`src/rtl/firebird7_in_gate1_ijtag_host_pkg.sv`:
```
// Shared types for the IJTAG host sequencer: FSM states, default sizing and request record.
package firebird7_in_gate1_ijtag_host_pkg;

  localparam int unsigned MaxLenDefault = 64;
  localparam int unsigned CntWDefault   = $clog2(MaxLenDefault + 1);

  typedef enum logic [2:0] {
    StIdle,
    StCapture,
    StShift,
    StUpdate,
    StResp
  } host_state_e;

  typedef struct packed {
    logic [CntWDefault-1:0]   len;
    logic [MaxLenDefault-1:0] wdata;
  } req_t;

endpackage

```
`src/rtl/firebird7_in_gate1_ijtag_host_drive.sv`:
```
// Falling-edge register stage for the network drive signals, cleared asynchronously by reset.
module firebird7_in_gate1_ijtag_host_drive
  import firebird7_in_gate1_ijtag_host_pkg::*;
(
  input  logic tck,
  input  logic reset_n,
  input  logic sel_nxt,
  input  logic ce_nxt,
  input  logic se_nxt,
  input  logic ue_nxt,
  input  logic si_nxt,
  output logic sel,
  output logic ce,
  output logic se,
  output logic ue,
  output logic si
);

  always_ff @(negedge tck or negedge reset_n) begin
    if (!reset_n) begin
      sel <= 1'b0;
      ce  <= 1'b0;
      se  <= 1'b0;
      ue  <= 1'b0;
      si  <= 1'b0;
    end else begin
      sel <= sel_nxt;
      ce  <= ce_nxt;
      se  <= se_nxt;
      ue  <= ue_nxt;
      si  <= si_nxt;
    end
  end

endmodule

```
`src/rtl/firebird7_in_gate1_tessent_ijtag_host_seq.sv`:
```
// IJTAG initiator: one request runs CAPTURE, len SHIFT cycles and UPDATE, then returns so bits.
module firebird7_in_gate1_tessent_ijtag_host_seq
  import firebird7_in_gate1_ijtag_host_pkg::*;
#(
  parameter int unsigned MAX_LEN = MaxLenDefault,
  parameter int unsigned CNT_W   = $clog2(MAX_LEN + 1)
) (
  input  logic               ijtag_tck,
  input  logic               ijtag_reset,
  input  logic               req_valid,
  output logic               req_ready,
  input  logic [CNT_W-1:0]   req_len,
  input  logic [MAX_LEN-1:0] req_wdata,
  output logic               rsp_valid,
  input  logic               rsp_ready,
  output logic [MAX_LEN-1:0] rsp_rdata,
  output logic               rsp_err,
  output logic               ijtag_sel,
  output logic               ijtag_ce,
  output logic               ijtag_se,
  output logic               ijtag_ue,
  output logic               ijtag_si,
  input  logic               ijtag_so
);

  localparam int unsigned IdxW = (MAX_LEN > 1) ? $clog2(MAX_LEN) : 1;

  host_state_e        state_q;
  logic [CNT_W-1:0]   cnt_q;
  logic [CNT_W-1:0]   len_q;
  logic [MAX_LEN-1:0] wdata_q;
  logic [MAX_LEN-1:0] rdata_q;
  logic               rsp_valid_q;
  logic               rsp_err_q;

  logic [CNT_W-1:0]   cnt_inc;
  logic [MAX_LEN-1:0] so_vec;
  logic               len_illegal;
  logic               sel_nxt, ce_nxt, se_nxt, ue_nxt, si_nxt;

  assign cnt_inc     = cnt_q + CNT_W'(1);
  assign so_vec      = {{(MAX_LEN-1){1'b0}}, ijtag_so};
  assign len_illegal = (req_len == '0) || (req_len > CNT_W'(MAX_LEN));

  assign req_ready = ijtag_reset && (state_q == StIdle) && !rsp_valid_q;
  assign rsp_valid = rsp_valid_q;
  assign rsp_rdata = rdata_q;
  assign rsp_err   = rsp_err_q;

  always_ff @(posedge ijtag_tck or negedge ijtag_reset) begin
    if (!ijtag_reset) begin
      state_q     <= StIdle;
      cnt_q       <= '0;
      len_q       <= '0;
      wdata_q     <= '0;
      rdata_q     <= '0;
      rsp_valid_q <= 1'b0;
      rsp_err_q   <= 1'b0;
    end else begin
      case (state_q)
        StIdle: begin
          if (req_valid && req_ready) begin
            len_q   <= req_len;
            wdata_q <= req_wdata;
            rdata_q <= '0;
            cnt_q   <= '0;
            if (len_illegal) begin
              rsp_err_q <= 1'b1;
              state_q   <= StResp;
            end else begin
              rsp_err_q <= 1'b0;
              state_q   <= StCapture;
            end
          end
        end
        StCapture: state_q <= StShift;
        StShift: begin
          // so seen at this edge is the bit exposed by the previous falling edge
          rdata_q <= rdata_q | (so_vec << cnt_q);
          cnt_q   <= cnt_inc;
          if (cnt_inc == len_q) state_q <= StUpdate;
        end
        StUpdate: state_q <= StResp;
        StResp: begin
          // one cycle gap lets the network finish its falling-edge update before rsp_valid
          if (!rsp_valid_q) begin
            rsp_valid_q <= 1'b1;
          end else if (rsp_ready) begin
            rsp_valid_q <= 1'b0;
            rsp_err_q   <= 1'b0;
            state_q     <= StIdle;
          end
        end
        default: state_q <= StIdle;
      endcase
    end
  end

  always_comb begin
    sel_nxt = 1'b0;
    ce_nxt  = 1'b0;
    se_nxt  = 1'b0;
    ue_nxt  = 1'b0;
    si_nxt  = 1'b0;
    case (state_q)
      StCapture: begin
        sel_nxt = 1'b1;
        ce_nxt  = 1'b1;
      end
      StShift: begin
        sel_nxt = 1'b1;
        se_nxt  = 1'b1;
        si_nxt  = wdata_q[cnt_q[IdxW-1:0]];
      end
      StUpdate: begin
        sel_nxt = 1'b1;
        ue_nxt  = 1'b1;
      end
      default: ;
    endcase
  end

  firebird7_in_gate1_ijtag_host_drive u_drive (
    .tck     (ijtag_tck),
    .reset_n (ijtag_reset),
    .sel_nxt (sel_nxt),
    .ce_nxt  (ce_nxt),
    .se_nxt  (se_nxt),
    .ue_nxt  (ue_nxt),
    .si_nxt  (si_nxt),
    .sel     (ijtag_sel),
    .ce      (ijtag_ce),
    .se      (ijtag_se),
    .ue      (ijtag_ue),
    .si      (ijtag_si)
  );

endmodule

```
`config.mk`:
```
export PLATFORM = ihp-sg13g2
export DESIGN_NAME = firebird7_in_gate1_tessent_ijtag_host_seq
export DESIGN_NICKNAME = d
export VERILOG_FILES = /design/src/rtl/firebird7_in_gate1_ijtag_host_pkg.sv /design/src/rtl/firebird7_in_gate1_ijtag_host_drive.sv /design/src/rtl/firebird7_in_gate1_tessent_ijtag_host_seq.sv
export SDC_FILE = /design/constraint.sdc
export NUM_CORES = 1
export LEC_CHECK = 0
export ABC_AREA = 1
export BUFFER_PORTS_ARGS = -buffer_cell sg13g2_buf_2
export CAP_MARGIN = 30
export CORE_MARGIN = 25
export CORE_UTILIZATION = 50
export CTS_BUF_LIST = sg13g2_buf_16
export CTS_CLUSTER_DIAMETER = 50
export DETAILED_ROUTE_END_ITERATION = 8
export GPL_TIMING_DRIVEN = 0
export PLACE_DENSITY = 0.75
export SYNTH_ARGS = -nofsm -noshare
export SYNTH_HDL_FRONTEND = slang
export SYNTH_HIERARCHICAL = 1
export SYNTH_SLANG_ARGS = --single-unit
```
`constraint.sdc`:
```
create_clock -name ijtag_tck -period 2.6 [get_ports ijtag_tck]
set_clock_uncertainty 0.2 [all_clocks]
set_input_delay 0 -clock ijtag_tck [delete_from_list [all_inputs] [get_ports ijtag_tck]]
set_output_delay 0 -clock ijtag_tck [all_outputs]
set_load 0.01 [all_outputs]
```
### Word-level counts from Yosys, hierarchy flattened

Cells that the tools add are included.

| word-level totals | value |
|---|---|
| bits in registers | 152 |
| input bits | 76 |
| output and inout bits | 72 |

| cells by class | value |
|---|---|
| reduce and logical (&&, ||, !) cells | 14 |
| $add $sub $neg | 1 |
| muxes and demuxes | 24 |
| eq/ne operators | 9 |
| bitwise operators | 1 |
| magnitude comparators | 2 |
| shifts and indexed selects | 1 |

Operators by type and width:

| kind | number |
|---|---|
| $pmux W64 S2 | 1 |
| $mux W64 | 1 |
| $or A64 B64 Y64 | 1 |
| $shl A1 B7 Y64 | 1 |
| $mux W3 | 5 |
| $pmux W3 S5 | 1 |
| $pmux W7 S2 | 1 |
| $mux W1 | 12 |
| $reduce_and A4 Y1 | 2 |
| $add A7 B1 Y7 const B | 1 |
| $eq A7 B7 Y1 | 1 |
| $gt A7 B7 Y1 const B | 1 |
| $logic_not A7 Y1 | 1 |
| $lt A6 B7 Y1 const B | 1 |
| $mux W7 | 1 |
| $bmux W1 S6 | 1 |
| $eq A3 B2 Y1 const B | 2 |
| $ne A2 B2 Y1 const B | 3 |
| $reduce_and A2 Y1 | 2 |
| $reduce_bool A2 Y1 | 2 |
| $eq A3 B1 Y1 const B | 1 |
| $eq A3 B3 Y1 const B | 1 |
| $logic_and A1 B1 Y1 | 3 |
| $logic_not A3 Y1 | 1 |
| other kinds (5) | 5 |

### Logic depth before layout (Yosys ltp)

Gate-level depths: netlist (run 1).

| depth | value |
|---|---|
| depth in word-level cells | 6 |
| depth in mapped cells | 14 |
| gate-level depth less buffers | 12 |

### By module

The synthesis (run 1) kept the hierarchy.

By module, submodules not included:

| module | sequential area each (sq um) | times used | area each (sq um) | cells an instance |
|---|---|---|---|---|
| firebird7_in_gate1_tessent_ijtag_host_seq | 7201.4 | 1 | 12234.3 | 662 |
| firebird7_in_gate1_ijtag_host_drive | 244.9 | 1 | 252.2 | 6 |

==> flow_summary.json, run 1 <==
{
  "vias": 6527,
  "grt_overflow_total": 0,
  "die_area_um2": 43300,
  "pwr-share-comb_pct": 21.1,
  "synth_sequential_area_ratio_pct": 59.6,
  "dp_hpwl_mm": 23.8,
  "syn_area_um2": 12500,
  "violations": "fanout limit, setup timing",
  "slowest_stage": "dfrbpq_2",
  "netSwitchingFraction_pct": 22.6,
  "synthToLayoutAreaGrowth_pct": 46.3,
  "yosysTopAreaCellShare_pct": 59.6,
  "place_inst": 877,
  "cts_buffers": 49,
  "path_cells": "buf_8 -> buf_16 -> nor2_2 -> buf_8 -> buf_16 -> nand2_2 -> nor2b_2 -> nand2_2 -> nand3_1 -> nand3_1 -> nand3_1 -> a21oi_2",
  "yosys.area.top_type": "dfrbpq_1",
  "setup_viol": 1,
  "synth_cell_types": 29,
  "nets": 1104,
  "power_frac_clock_pct": 36.5,
  "multi_input_area_um2": 4470,
  "drc": 0,
  "wl_metal4_mm": 1.84,
  "whs_ns": 0.0613,
  "hold_class": "in2async",
  "final-hold-violation-count": 0,
  "avgRoutedWirePerCell_um": 33.5,
  "synthCells": 668,
  "drv_fanout": 1,
  "clkSinkCount": 152,
  "ys_ff_latch": 152,
  "gr-usage-all-layers_pct": 10.7,
  "drive_gt1_share_pct": 27.4,
  "highest_layer": "Metal5",
  "gp_congestion": 0.538,
  "crit_fanout": 7,
  "metal3_length_mm": 14.2,
  "power_uw": 10200,
  "ff_latch_area_um2": 7450,
  "setup.worst_path.start": "cnt_q[0]$_DFFE_PN0P_",
  "p_per_area_nw_per_um2": 561,
  "core-area_um2": 24400,
  "maxCapViolations": 0,
  "internal_power_uw": 7930,
  "pre_cts_ws_ns": -0.702,
  "syn_nets": 744,
  "drtIter0Drc": 483,
  "port_buffers": 146,
  "root_buffer": "buf_16",
  "grt_pass1_wl_mm": 51.8,
  "layout_setup_ws_ns": -0.244,
  "worstPathArrival_ns": 1.52,
  "grt_max_degree": 17,
  "leakage_uw": 0.584,
  "cts_htree_levels": 5,
  "avgSynthCellArea_um2": 18.7,
  "switchingPower_uw": 2320,
  "die_w_um": 208,
  "critical-path-max-stage-delay_ns": 0.19,
  "antenna_cells": 0,
  "seq_power_share_pct": 42.5,
  "clk_latency_ns": 0.29,
  "metal2Wirelength_mm": 18.6,
  "worstSetupStartpointType": "flip-flop",
  "worst_slew_pin_slew_ns": 0.326,
  "worst-setup-path-type": "reg2reg",
  "die_h_um": 208,
  "final_cells": 1034,
  "antenna_found_initial": 0,
  "critPathRequiredTime_ns": 1.28,
  "crit_top_cell": "nand3_1",
  "routed_via_density": 6.31,
  "r2r-start": "cnt_q[0]$_DFFE_PN0P_",
  "drtPass1Iterations": 4,
  "cts_tree": "built",
  "maxSlewViolCount": 0,
  "rsz0062_at_grt": "yes",
  "rows": 41,
  "synth_area_leaders": "dfrbpq_1 60%, mux2_1 8.7%, a21oi_1 6.5%",
  "cts_buffer_depth": 3,
  "start_util_pct": 51.2,
  "fill_cells": 925,
  "tap-cell-count": 0,
  "slew_headroom_pct": 87.0,
  "peakVddDrop_mv": 5.78,
  "endpoint_kind": "flip-flop",
  "status": "finished, violations left",
  "yosys_warnings": 4,
  "ioPinCount": 148,
  "synth_flop_cell": "dfrbpq_1",
  "totalWireLength_mm": 34.6,
  "drtAntennaViolNets": 0,
  "grt_pass1_vias": 6789,
  "clkTransAtPathRegs_ns": 0.02
}
-- critical path: cells and delay by family (launching register included) --
kind	cells	cell delay, ns
AOI/OAI and AO/OA	1	0.10
buffers and inverters	4	0.33
DFF	1	0.19
and+or+nand+nor	7	0.61
-- area by class of cell --
type | instances | share of cell area (%)
sequential | 152 | 40.8
multi-input combinational | 450 | 24.5
timing repair buffer | 306 | 18.6
clock buffer | 49 | 12.2
buffer | 35 | 2.43
inverter | 29 | 1.04
clock inverter | 13 | 0.447
-- power by group through the flow --
stage	Combinational, µW	Sequential [µW]	Clock, µW
2_1_floorplan	1120	4270	10.4
3_3_place_gp	1550	4330	10.4
3_5_place_dp	1680	4340	10.4
4_1_cts	2000	4330	3730
5_1_grt	2320	4400	3850
6_report	2160	4350	3740
-- through the flow --
step | util [%] | setup TNS (ns) | area, µm²
final | 74.9 | -0.244 | 18300
after floorplan | - | 0 | 12500
after detailed placement | 58.5 | -0.702 | 14300
after CTS | 74.5 | -0.132 | 18200
after global routing | 74.9 | -0.283 | 18300
after global placement | 56.6 | -37.16 | 13800
-- sequential cells by signal, summed over array words and instances (netlist names), 3 cells and up --
register,cells
rsp_rdata,64
state_q,3
cnt_q,7
len_q,7
wdata_q,64
-- cells in the final DEF, fill, tap and decap left out, drive strengths merged --
master	netlist	final
a21o	1	1
a21oi	90	90
a22oi	6	6
and2	1	1
buf	36	312
dfrbpq	152	152
dlygate4sd3	0	78
inv	30	42
mux2	60	60
nand2	80	80
nand2b	6	6
nand3	29	29
nand3b	1	1
nand4	2	2
nor2	98	98
nor2b	22	22
nor3	30	30
o21ai	19	19
xnor2	4	4
xor2	1	1
-- cell families after synthesis --
logic type | count (synthesis) | synth area share [%]
buffers and inverters | 66 | 4.88
muxes | 60 | 8.72
AOI/OAI and AO/OA | 116 | 8.54
xor gates and xnor gates | 5 | 0.581
DFF | 152 | 59.6
and+or+nand+nor | 269 | 17.6
-- cells in the mapped netlist (all sizes together), types with 2 or more instances --
cell    instances
nor2b          22
nand2b          6
nand3          29
nand2          80
o21ai          19
a22oi           6
a21oi          90
xnor2           4
nand4           2
nor3           30
nor2           98
buf            36
dfrbpq        152
mux2           60
inv            30
-- per-layer routing --
layer / track usage (%) / up-vias
Metal1: - / 3096
Metal2: 28.1 / 3154
Metal3: 15.7 / 272
Metal4: 0.555 / 5
Metal5: 0 / -
-- repair_timing --
| item | in CTS | in global routing |
|---|---|---|
| setup endpoints to repair | 1 | 1 |
| gates resized for setup | 40 | 15 |
| hold buffers | 78 | 0 |
| hold endpoints to repair | 95 | 0 |
| pin swaps | 14 | 9 |
| setup buffers | 17 | 2 |
-- worst paths after layout --
path	endpoint	slack, ns	depth (start not counted)
max	u_drive/si$_DFF_NN0_	-0.24	12
min	rsp_rdata[52]$_DFFE_PN0P_	0.06	3
max reg2reg	u_drive/si$_DFF_NN0_	-0.24	12
min reg2reg	rsp_rdata[19]$_DFFE_PN0P_	0.08	2
max in group asynchronous	u_drive/sel$_DFF_NN0_	0.48	4
min in group ijtag_tck	wdata_q[8]$_DFFE_PN0P_	0.06	4
(Power assumes the default switching activity.)
==> inputs of run 2 (changes only) <==
--- a/config.mk
+++ b/config.mk
@@ -9,12 +9,12 @@
 export BUFFER_PORTS_ARGS = -buffer_cell sg13g2_buf_2
 export CAP_MARGIN = 30
 export CORE_MARGIN = 25
-export CORE_UTILIZATION = 50
+export CORE_UTILIZATION = 45
 export CTS_BUF_LIST = sg13g2_buf_16
 export CTS_CLUSTER_DIAMETER = 50
 export DETAILED_ROUTE_END_ITERATION = 8
 export GPL_TIMING_DRIVEN = 0
-export PLACE_DENSITY = 0.75
+export PLACE_DENSITY = 0.69
 export SYNTH_ARGS = -nofsm -noshare
 export SYNTH_HDL_FRONTEND = slang
 export SYNTH_HIERARCHICAL = 1
==> constraint.sdc (replaced) <==
create_clock -name ijtag_tck -period 2.6 [get_ports ijtag_tck]
set_clock_uncertainty 0.2 [all_clocks]
set_input_delay 0.13 -clock ijtag_tck [delete_from_list [all_inputs] [get_ports ijtag_tck]]
set_output_delay 0.13 -clock ijtag_tck [all_outputs]
set_load 0.01 [all_outputs]
==> run 2 against run 1 <==
The run still ends with fanout limit, setup timing unresolved. Total power shrank 1.1%. Register-to-register slack gained 0.06 ns. Worst setup slack gained 0.064 ns. Cell area shrank 0.25%. Largest cell class unchanged. Highest routed layer is now Metal4.
==> flow_summary.json, run 2 (synthesis results as in run 1) <==
{
  "place_area_um2": 14300,
  "maxCapViolations": 0,
  "setup_viol": 1,
  "cts_htree_levels": 5,
  "rows": 43,
  "cts_buffer_depth": 3,
  "finalInstanceArea_um2": 18200,
  "drtAntennaViolNets": 0,
  "internal_power_uw": 7890,
  "core-area_um2": 27000,
  "tns_ns": -0.180,
  "drtPass1Iterations": 5,
  "antenna_cells": 0,
  "vias": 6138,
  "port_buffers": 146,
  "root_buffer": "buf_16",
  "violations": "fanout limit, setup timing",
  "place_inst": 877,
  "power_frac_clock_pct": 37.1,
  "layout_commonest_cell": "buf_2",
  "wl_metal4_mm": 1.12,
  "die_w_um": 217,
  "status": "finished, violations left",
  "gr-usage-all-layers_pct": 9.18,
  "start_util_pct": 46.3,
  "die_h_um": 217,
  "clkTransAtPathRegs_ns": 0.02,
  "leakage_uw": 0.740,
  "seq_power_share_pct": 42.7,
  "worst_slew_pin_slew_ns": 0.320,
  "clk_latency_ns": 0.29,
  "die_area_um2": 46900,
  "drc": 0,
  "drive_gt1_share_pct": 27.0,
  "slew_headroom_pct": 87.2,
  "hold_class": "in2reg",
  "tap-cell-count": 0,
  "metal2Wirelength_mm": 17.6,
  "endpoint_kind": "flip-flop",
  "final-hold-violation-count": 0,
  "fill_cells": 1187,
  "switchingPower_uw": 2240,
  "peakVddDrop_mv": 8.14,
  "grt_overflow_total": 0,
  "cts_tree": "built",
  "worst-setup-path-type": "reg2reg",
  "grt_pass1_vias": 6481,
  "gp_congestion": 0.510,
  "clkSinkCount": 152,
  "critPathRequiredTime_ns": 1.27,
  "layout_setup_ws_ns": -0.180,
  "r2r_slack_ns": -0.18,
  "routed_via_density": 5.97,
  "metal3_length_mm": 14.2,
  "final_cell_mix": "167 x buf_2, 150 x dfrbpq_1, 91 x nor2_1, 87 x a21oi_1, 74 x dlygate4sd3_1",
  "crit_fanout": 8,
  "antenna_found_initial": 0,
  "p_per_area_nw_per_um2": 556,
  "synthToLayoutAreaGrowth_pct": 45.9,
  "drv_fanout": 1,
  "drtIter0Drc": 300,
  "ioPinCount": 148,
  "totalWireLength_mm": 32.9,
  "nets": 1097,
  "cts_buffers": 49,
  "maxSlewViolCount": 0,
  "power_uw": 10100,
  "avgRoutedWirePerCell_um": 32.0,
  "rsz0062_at_grt": "yes",
  "worstSetupStartpointType": "flip-flop",
  "final_cells": 1028,
  "grt_pass1_wl_mm": 48.7,
  "dp_hpwl_mm": 23.0,
  "pwr-share-comb_pct": 20.2,
  "netSwitchingFraction_pct": 22.1,
  "worstPathArrival_ns": 1.45,
  "grt_max_degree": 17
}
==> run 2: power groups by stage <==
stage               Combinational [µW]  Clock, µW  Sequential, µW
global placement                  1560       10.4            4340
detailed placement                1660       10.4            4330
global route                      2230       3870            4380
CTS                               1940       3750            4320
floorplan                         1120       10.4            4270
finish                            2050       3750            4330
==> run 2: metrics by stage <==
stage / hold slack [ns] / setup WS (ns) / util [%]
detailed placement: 0.0731 / -0.734 / 52.9
floorplan: 0.0270 / 0.0493 / -
global route: 0.0320 / -0.257 / 67.5
CTS: 0.00486 / -0.159 / 67.1
global placement: 0.0699 / -1.17 / 51.2
finish: 0.0153 / -0.180 / 67.5
==> run 2: path summary, 6_finish.rpt <==
kind,cells after the start,end,start
max in group asynchronous,5,u_drive/si$_DFF_NN0_,ijtag_reset
min in group asynchronous,3,state_q[0]$_DFFE_PN0P_,ijtag_reset
worst max register to register,12,u_drive/si$_DFF_NN0_,cnt_q[0]$_DFFE_PN0P_
worst min-delay path,5,rsp_rdata[25]$_DFFE_PN0P_,req_valid
worst max-delay path,12,u_drive/si$_DFF_NN0_,cnt_q[0]$_DFFE_PN0P_
worst min register to register,2,rsp_rdata[19]$_DFFE_PN0P_,rsp_rdata[19]$_DFFE_PN0P_
==> run 2: metal layers <==
layer   track usage [%]  part of all wire [%]
Metal5                0                     0
Metal3             14.5                    43
Metal2             23.0                    53
Metal4            0.221                   3.4
==> run 2: cell type report <==
| class | count | area [µm²] | area share, % |
|---|---|---|---|
| buffer | 35 | 445 | 2.44 |
| timing repair buffer | 299 | 3350 | 18.4 |
| clock inverter | 14 | 87.1 | 0.478 |
| sequential | 152 | 7450 | 40.9 |
| inverter | 29 | 198 | 1.09 |
| clock buffer | 49 | 2220 | 12.2 |
| multi-input combinational | 450 | 4470 | 24.5 |
==> run 2: repair_timing <==
action | CTS | global route
pin swaps | 13 | 11
endpoints found under the setup margin | 1 | 1
endpoints found under the hold margin | 76 | 0
hold buffers | 74 | 0
resized for setup | 41 | 13
setup buffers | 13 | 3
==> run 2: worst max-delay path, stage by stage, from the launching register on <==
cell,delay [ns]
dfrbpq_2,0.19
buf_8,0.08
buf_16,0.07
inv_8,0.02
nor2_2,0.10
buf_8,0.11
buf_16,0.07
a22oi_1,0.08
nand2_1,0.05
nand3_1,0.13
nand3_1,0.06
nand3_1,0.10
a21oi_2,0.10
==> inputs of run 3 (changes only) <==
--- a/config.mk
+++ b/config.mk
@@ -10,7 +10,6 @@
 export CAP_MARGIN = 30
 export CORE_MARGIN = 25
 export CORE_UTILIZATION = 45
-export CTS_BUF_LIST = sg13g2_buf_16
 export CTS_CLUSTER_DIAMETER = 50
 export DETAILED_ROUTE_END_ITERATION = 8
 export GPL_TIMING_DRIVEN = 0
==> run 3 against run 2 <==
The flow still finishes with violations (fanout limit, setup timing). Via count down 0.51%. Sequential cell count did not move. First-iteration DRC count is 9.0% higher. Global-route usage shrank 0.21 points. Register-to-register slack about the same. Cell area decreased by 3.7%. Die area did not move. Sequential share of layout area increased by 1.6 points. Clock power is 28% lower.
==> flow_summary.json, run 3 (synthesis results as in run 1) <==
{
  "worstSetupStartpointType": "flip-flop",
  "status": "finished, violations left",
  "drive_gt1_share_pct": 27.0,
  "drc": 0,
  "use_metal3_pct": 14.4,
  "clk_latency_ns": 0.38,
  "grt_pass1_vias": 6473,
  "die_w_um": 217,
  "rows": 43,
  "root_buffer": "buf_8",
  "dp_hpwl_mm": 23.0,
  "r2r_slack_ns": -0.19,
  "layout_setup_ws_ns": -0.190,
  "p_per_area_nw_per_um2": 517,
  "slew_headroom_pct": 87.2,
  "port_buffers": 146,
  "core-area_um2": 27000,
  "gp_congestion": 0.510,
  "routed_via_density": 5.92,
  "hold_depth": 2,
  "drtIter0Drc": 327,
  "whs_endpoint": "rsp_rdata[58]$_DFFE_PN0P_",
  "critical_path.top_delay_family": "buffers and inverters",
  "critical-path-max-stage-delay_ns": 0.21,
  "worst_slew_pin_slew_ns": 0.321,
  "ioPinCount": 148,
  "gr-usage-all-layers_pct": 8.97,
  "totalWireLength_mm": 32.0,
  "r2r-start": "cnt_q[1]$_DFFE_PN0P_",
  "grt_pass1_wl_mm": 47.7,
  "grt.busiest_layer": "Metal2",
  "synthToLayoutAreaGrowth_pct": 40.5,
  "hold_class": "reg2reg",
  "tap-cell-count": 0,
  "cts_tree": "built",
  "slowest_stage": "dfrbpq_2",
  "clkTransAtPathRegs_ns": 0.03,
  "worstPathArrival_ns": 1.53,
  "grtUsagemetal2_pct": 22.2,
  "grt_max_degree": 17,
  "crit_top_cell": "buf_1",
  "drv_fanout": 1,
  "final-hold-violation-count": 0,
  "drtPass1Iterations": 4,
  "maxSlewViolCount": 0,
  "layout_commonest_cell": "buf_2",
  "avgRoutedWirePerCell_um": 31.0,
  "antenna_cells": 0,
  "endpoint_kind": "flip-flop",
  "worst-setup-path-type": "reg2reg",
  "vias": 6107,
  "final_cell_mix": "168 x buf_2, 150 x dfrbpq_1, 90 x nor2_1, 87 x a21oi_1, 78 x dlygate4sd3_1",
  "whs_ns": 0.0777,
  "rsz0062_at_grt": "yes",
  "die_area_um2": 46900,
  "hp-start": "rsp_rdata[58]$_DFFE_PN0P_",
  "nets": 1100,
  "drtAntennaViolNets": 0,
  "die_h_um": 217,
  "crit_fanout": 7,
  "tns_ns": -0.190,
  "worstRegToRegCells": 14,
  "grt_overflow_total": 0,
  "maxCapViolations": 0,
  "antenna_found_initial": 0,
  "cts_htree_levels": 5,
  "grt_util_metal4_pct": 0.166,
  "cts_buffers": 49,
  "r2r_end": "u_drive/si$_DFF_NN0_",
  "setup_viol": 1,
  "violations": "fanout limit, setup timing",
  "path_buf_inv": 5,
  "critPathRequiredTime_ns": 1.34,
  "cts_buffer_depth": 3,
  "path_cells": "buf_16 -> inv_8 -> nor2_2 -> buf_1 -> buf_1 -> buf_1 -> a21oi_1 -> nand2_2 -> nand2_1 -> nand2_1 -> nor2_2 -> a21oi_2 -> nand2_2 -> a21oi_2",
  "clkSinkCount": 152,
  "leakage_uw": 0.756,
  "start_util_pct": 46.3,
  "peakVddDrop_mv": 12.3
}
==> run 3: area by class of cell <==
type	instances	area [µm²]
plain buffers	35	445
multi-input cells	450	4470
fillers	1249	9450
flip-flops and latches	152	7450
inverters	29	198
repair buffers	302	3390
clock buffers	50	1510
clock inverters	13	81.6
==> run 3: where the power goes <==
group          internal [µW]  switching [µW]  total (µW)
combinational           1080             982        2060
clock                   1850             844        2690
sequential              4080             241        4320
total                   7010            2070        9080
==> run 3: layer usage <==
layer / wire [µm] / up-vias
Metal5: 0 / -
Metal4: 725 / 0
Metal3: 14200 / 117
Metal2: 17100 / 2896
Metal1: - / 3094
==> run 3: worst max path at each step <==
| stage | startpoint | cells past startpoint | slack [ns] | to |
|---|---|---|---|---|
| floorplan | cnt_q[0]$_DFFE_PN0P_ | 10 | 0.05 | u_drive/si$_DFF_NN0_ |
| global placement | ijtag_reset | 1 | -1.17 | u_drive/sel$_DFF_NN0_ |
| detailed placement | cnt_q[0]$_DFFE_PN0P_ | 12 | -0.73 | u_drive/si$_DFF_NN0_ |
| CTS | cnt_q[0]$_DFFE_PN0P_ | 12 | -0.18 | u_drive/si$_DFF_NN0_ |
| global route | cnt_q[1]$_DFFE_PN0P_ | 14 | -0.26 | u_drive/si$_DFF_NN0_ |
| finish | cnt_q[1]$_DFFE_PN0P_ | 14 | -0.19 | u_drive/si$_DFF_NN0_ |
==> run 3: what timing repair did <==
item                                    4_1_cts  5_1_grt
resized for setup                            41       12
pin swaps                                    12       16
setup buffers                                13        2
hold buffers                                 78        0
cloned                                        0        0
endpoints found under the setup margin        1        1
hold endpoints to repair                     80        0
==> run 3: metrics by stage <==
step                      cell area (µm²)  utilization, %  cells  total power [µW]  worst slack [ns]
final                               17500            65.0   1031              9080            -0.190
after global routing                17500            65.0   1031              9420            -0.261
after CTS                           17500            64.7   1029              8970            -0.179
after detailed placement            14300            52.9    877              6000            -0.734
after global placement              13800            51.2    814              5910             -1.17
after floorplan                     12500               -    668              5400            0.0493
==> run 3: worst min-delay path, cell delays in order (launching register included) <==
cell and delay (ns):
dfrbpq_1 0.17, a21oi_1 0.04, nor2_1 0.03
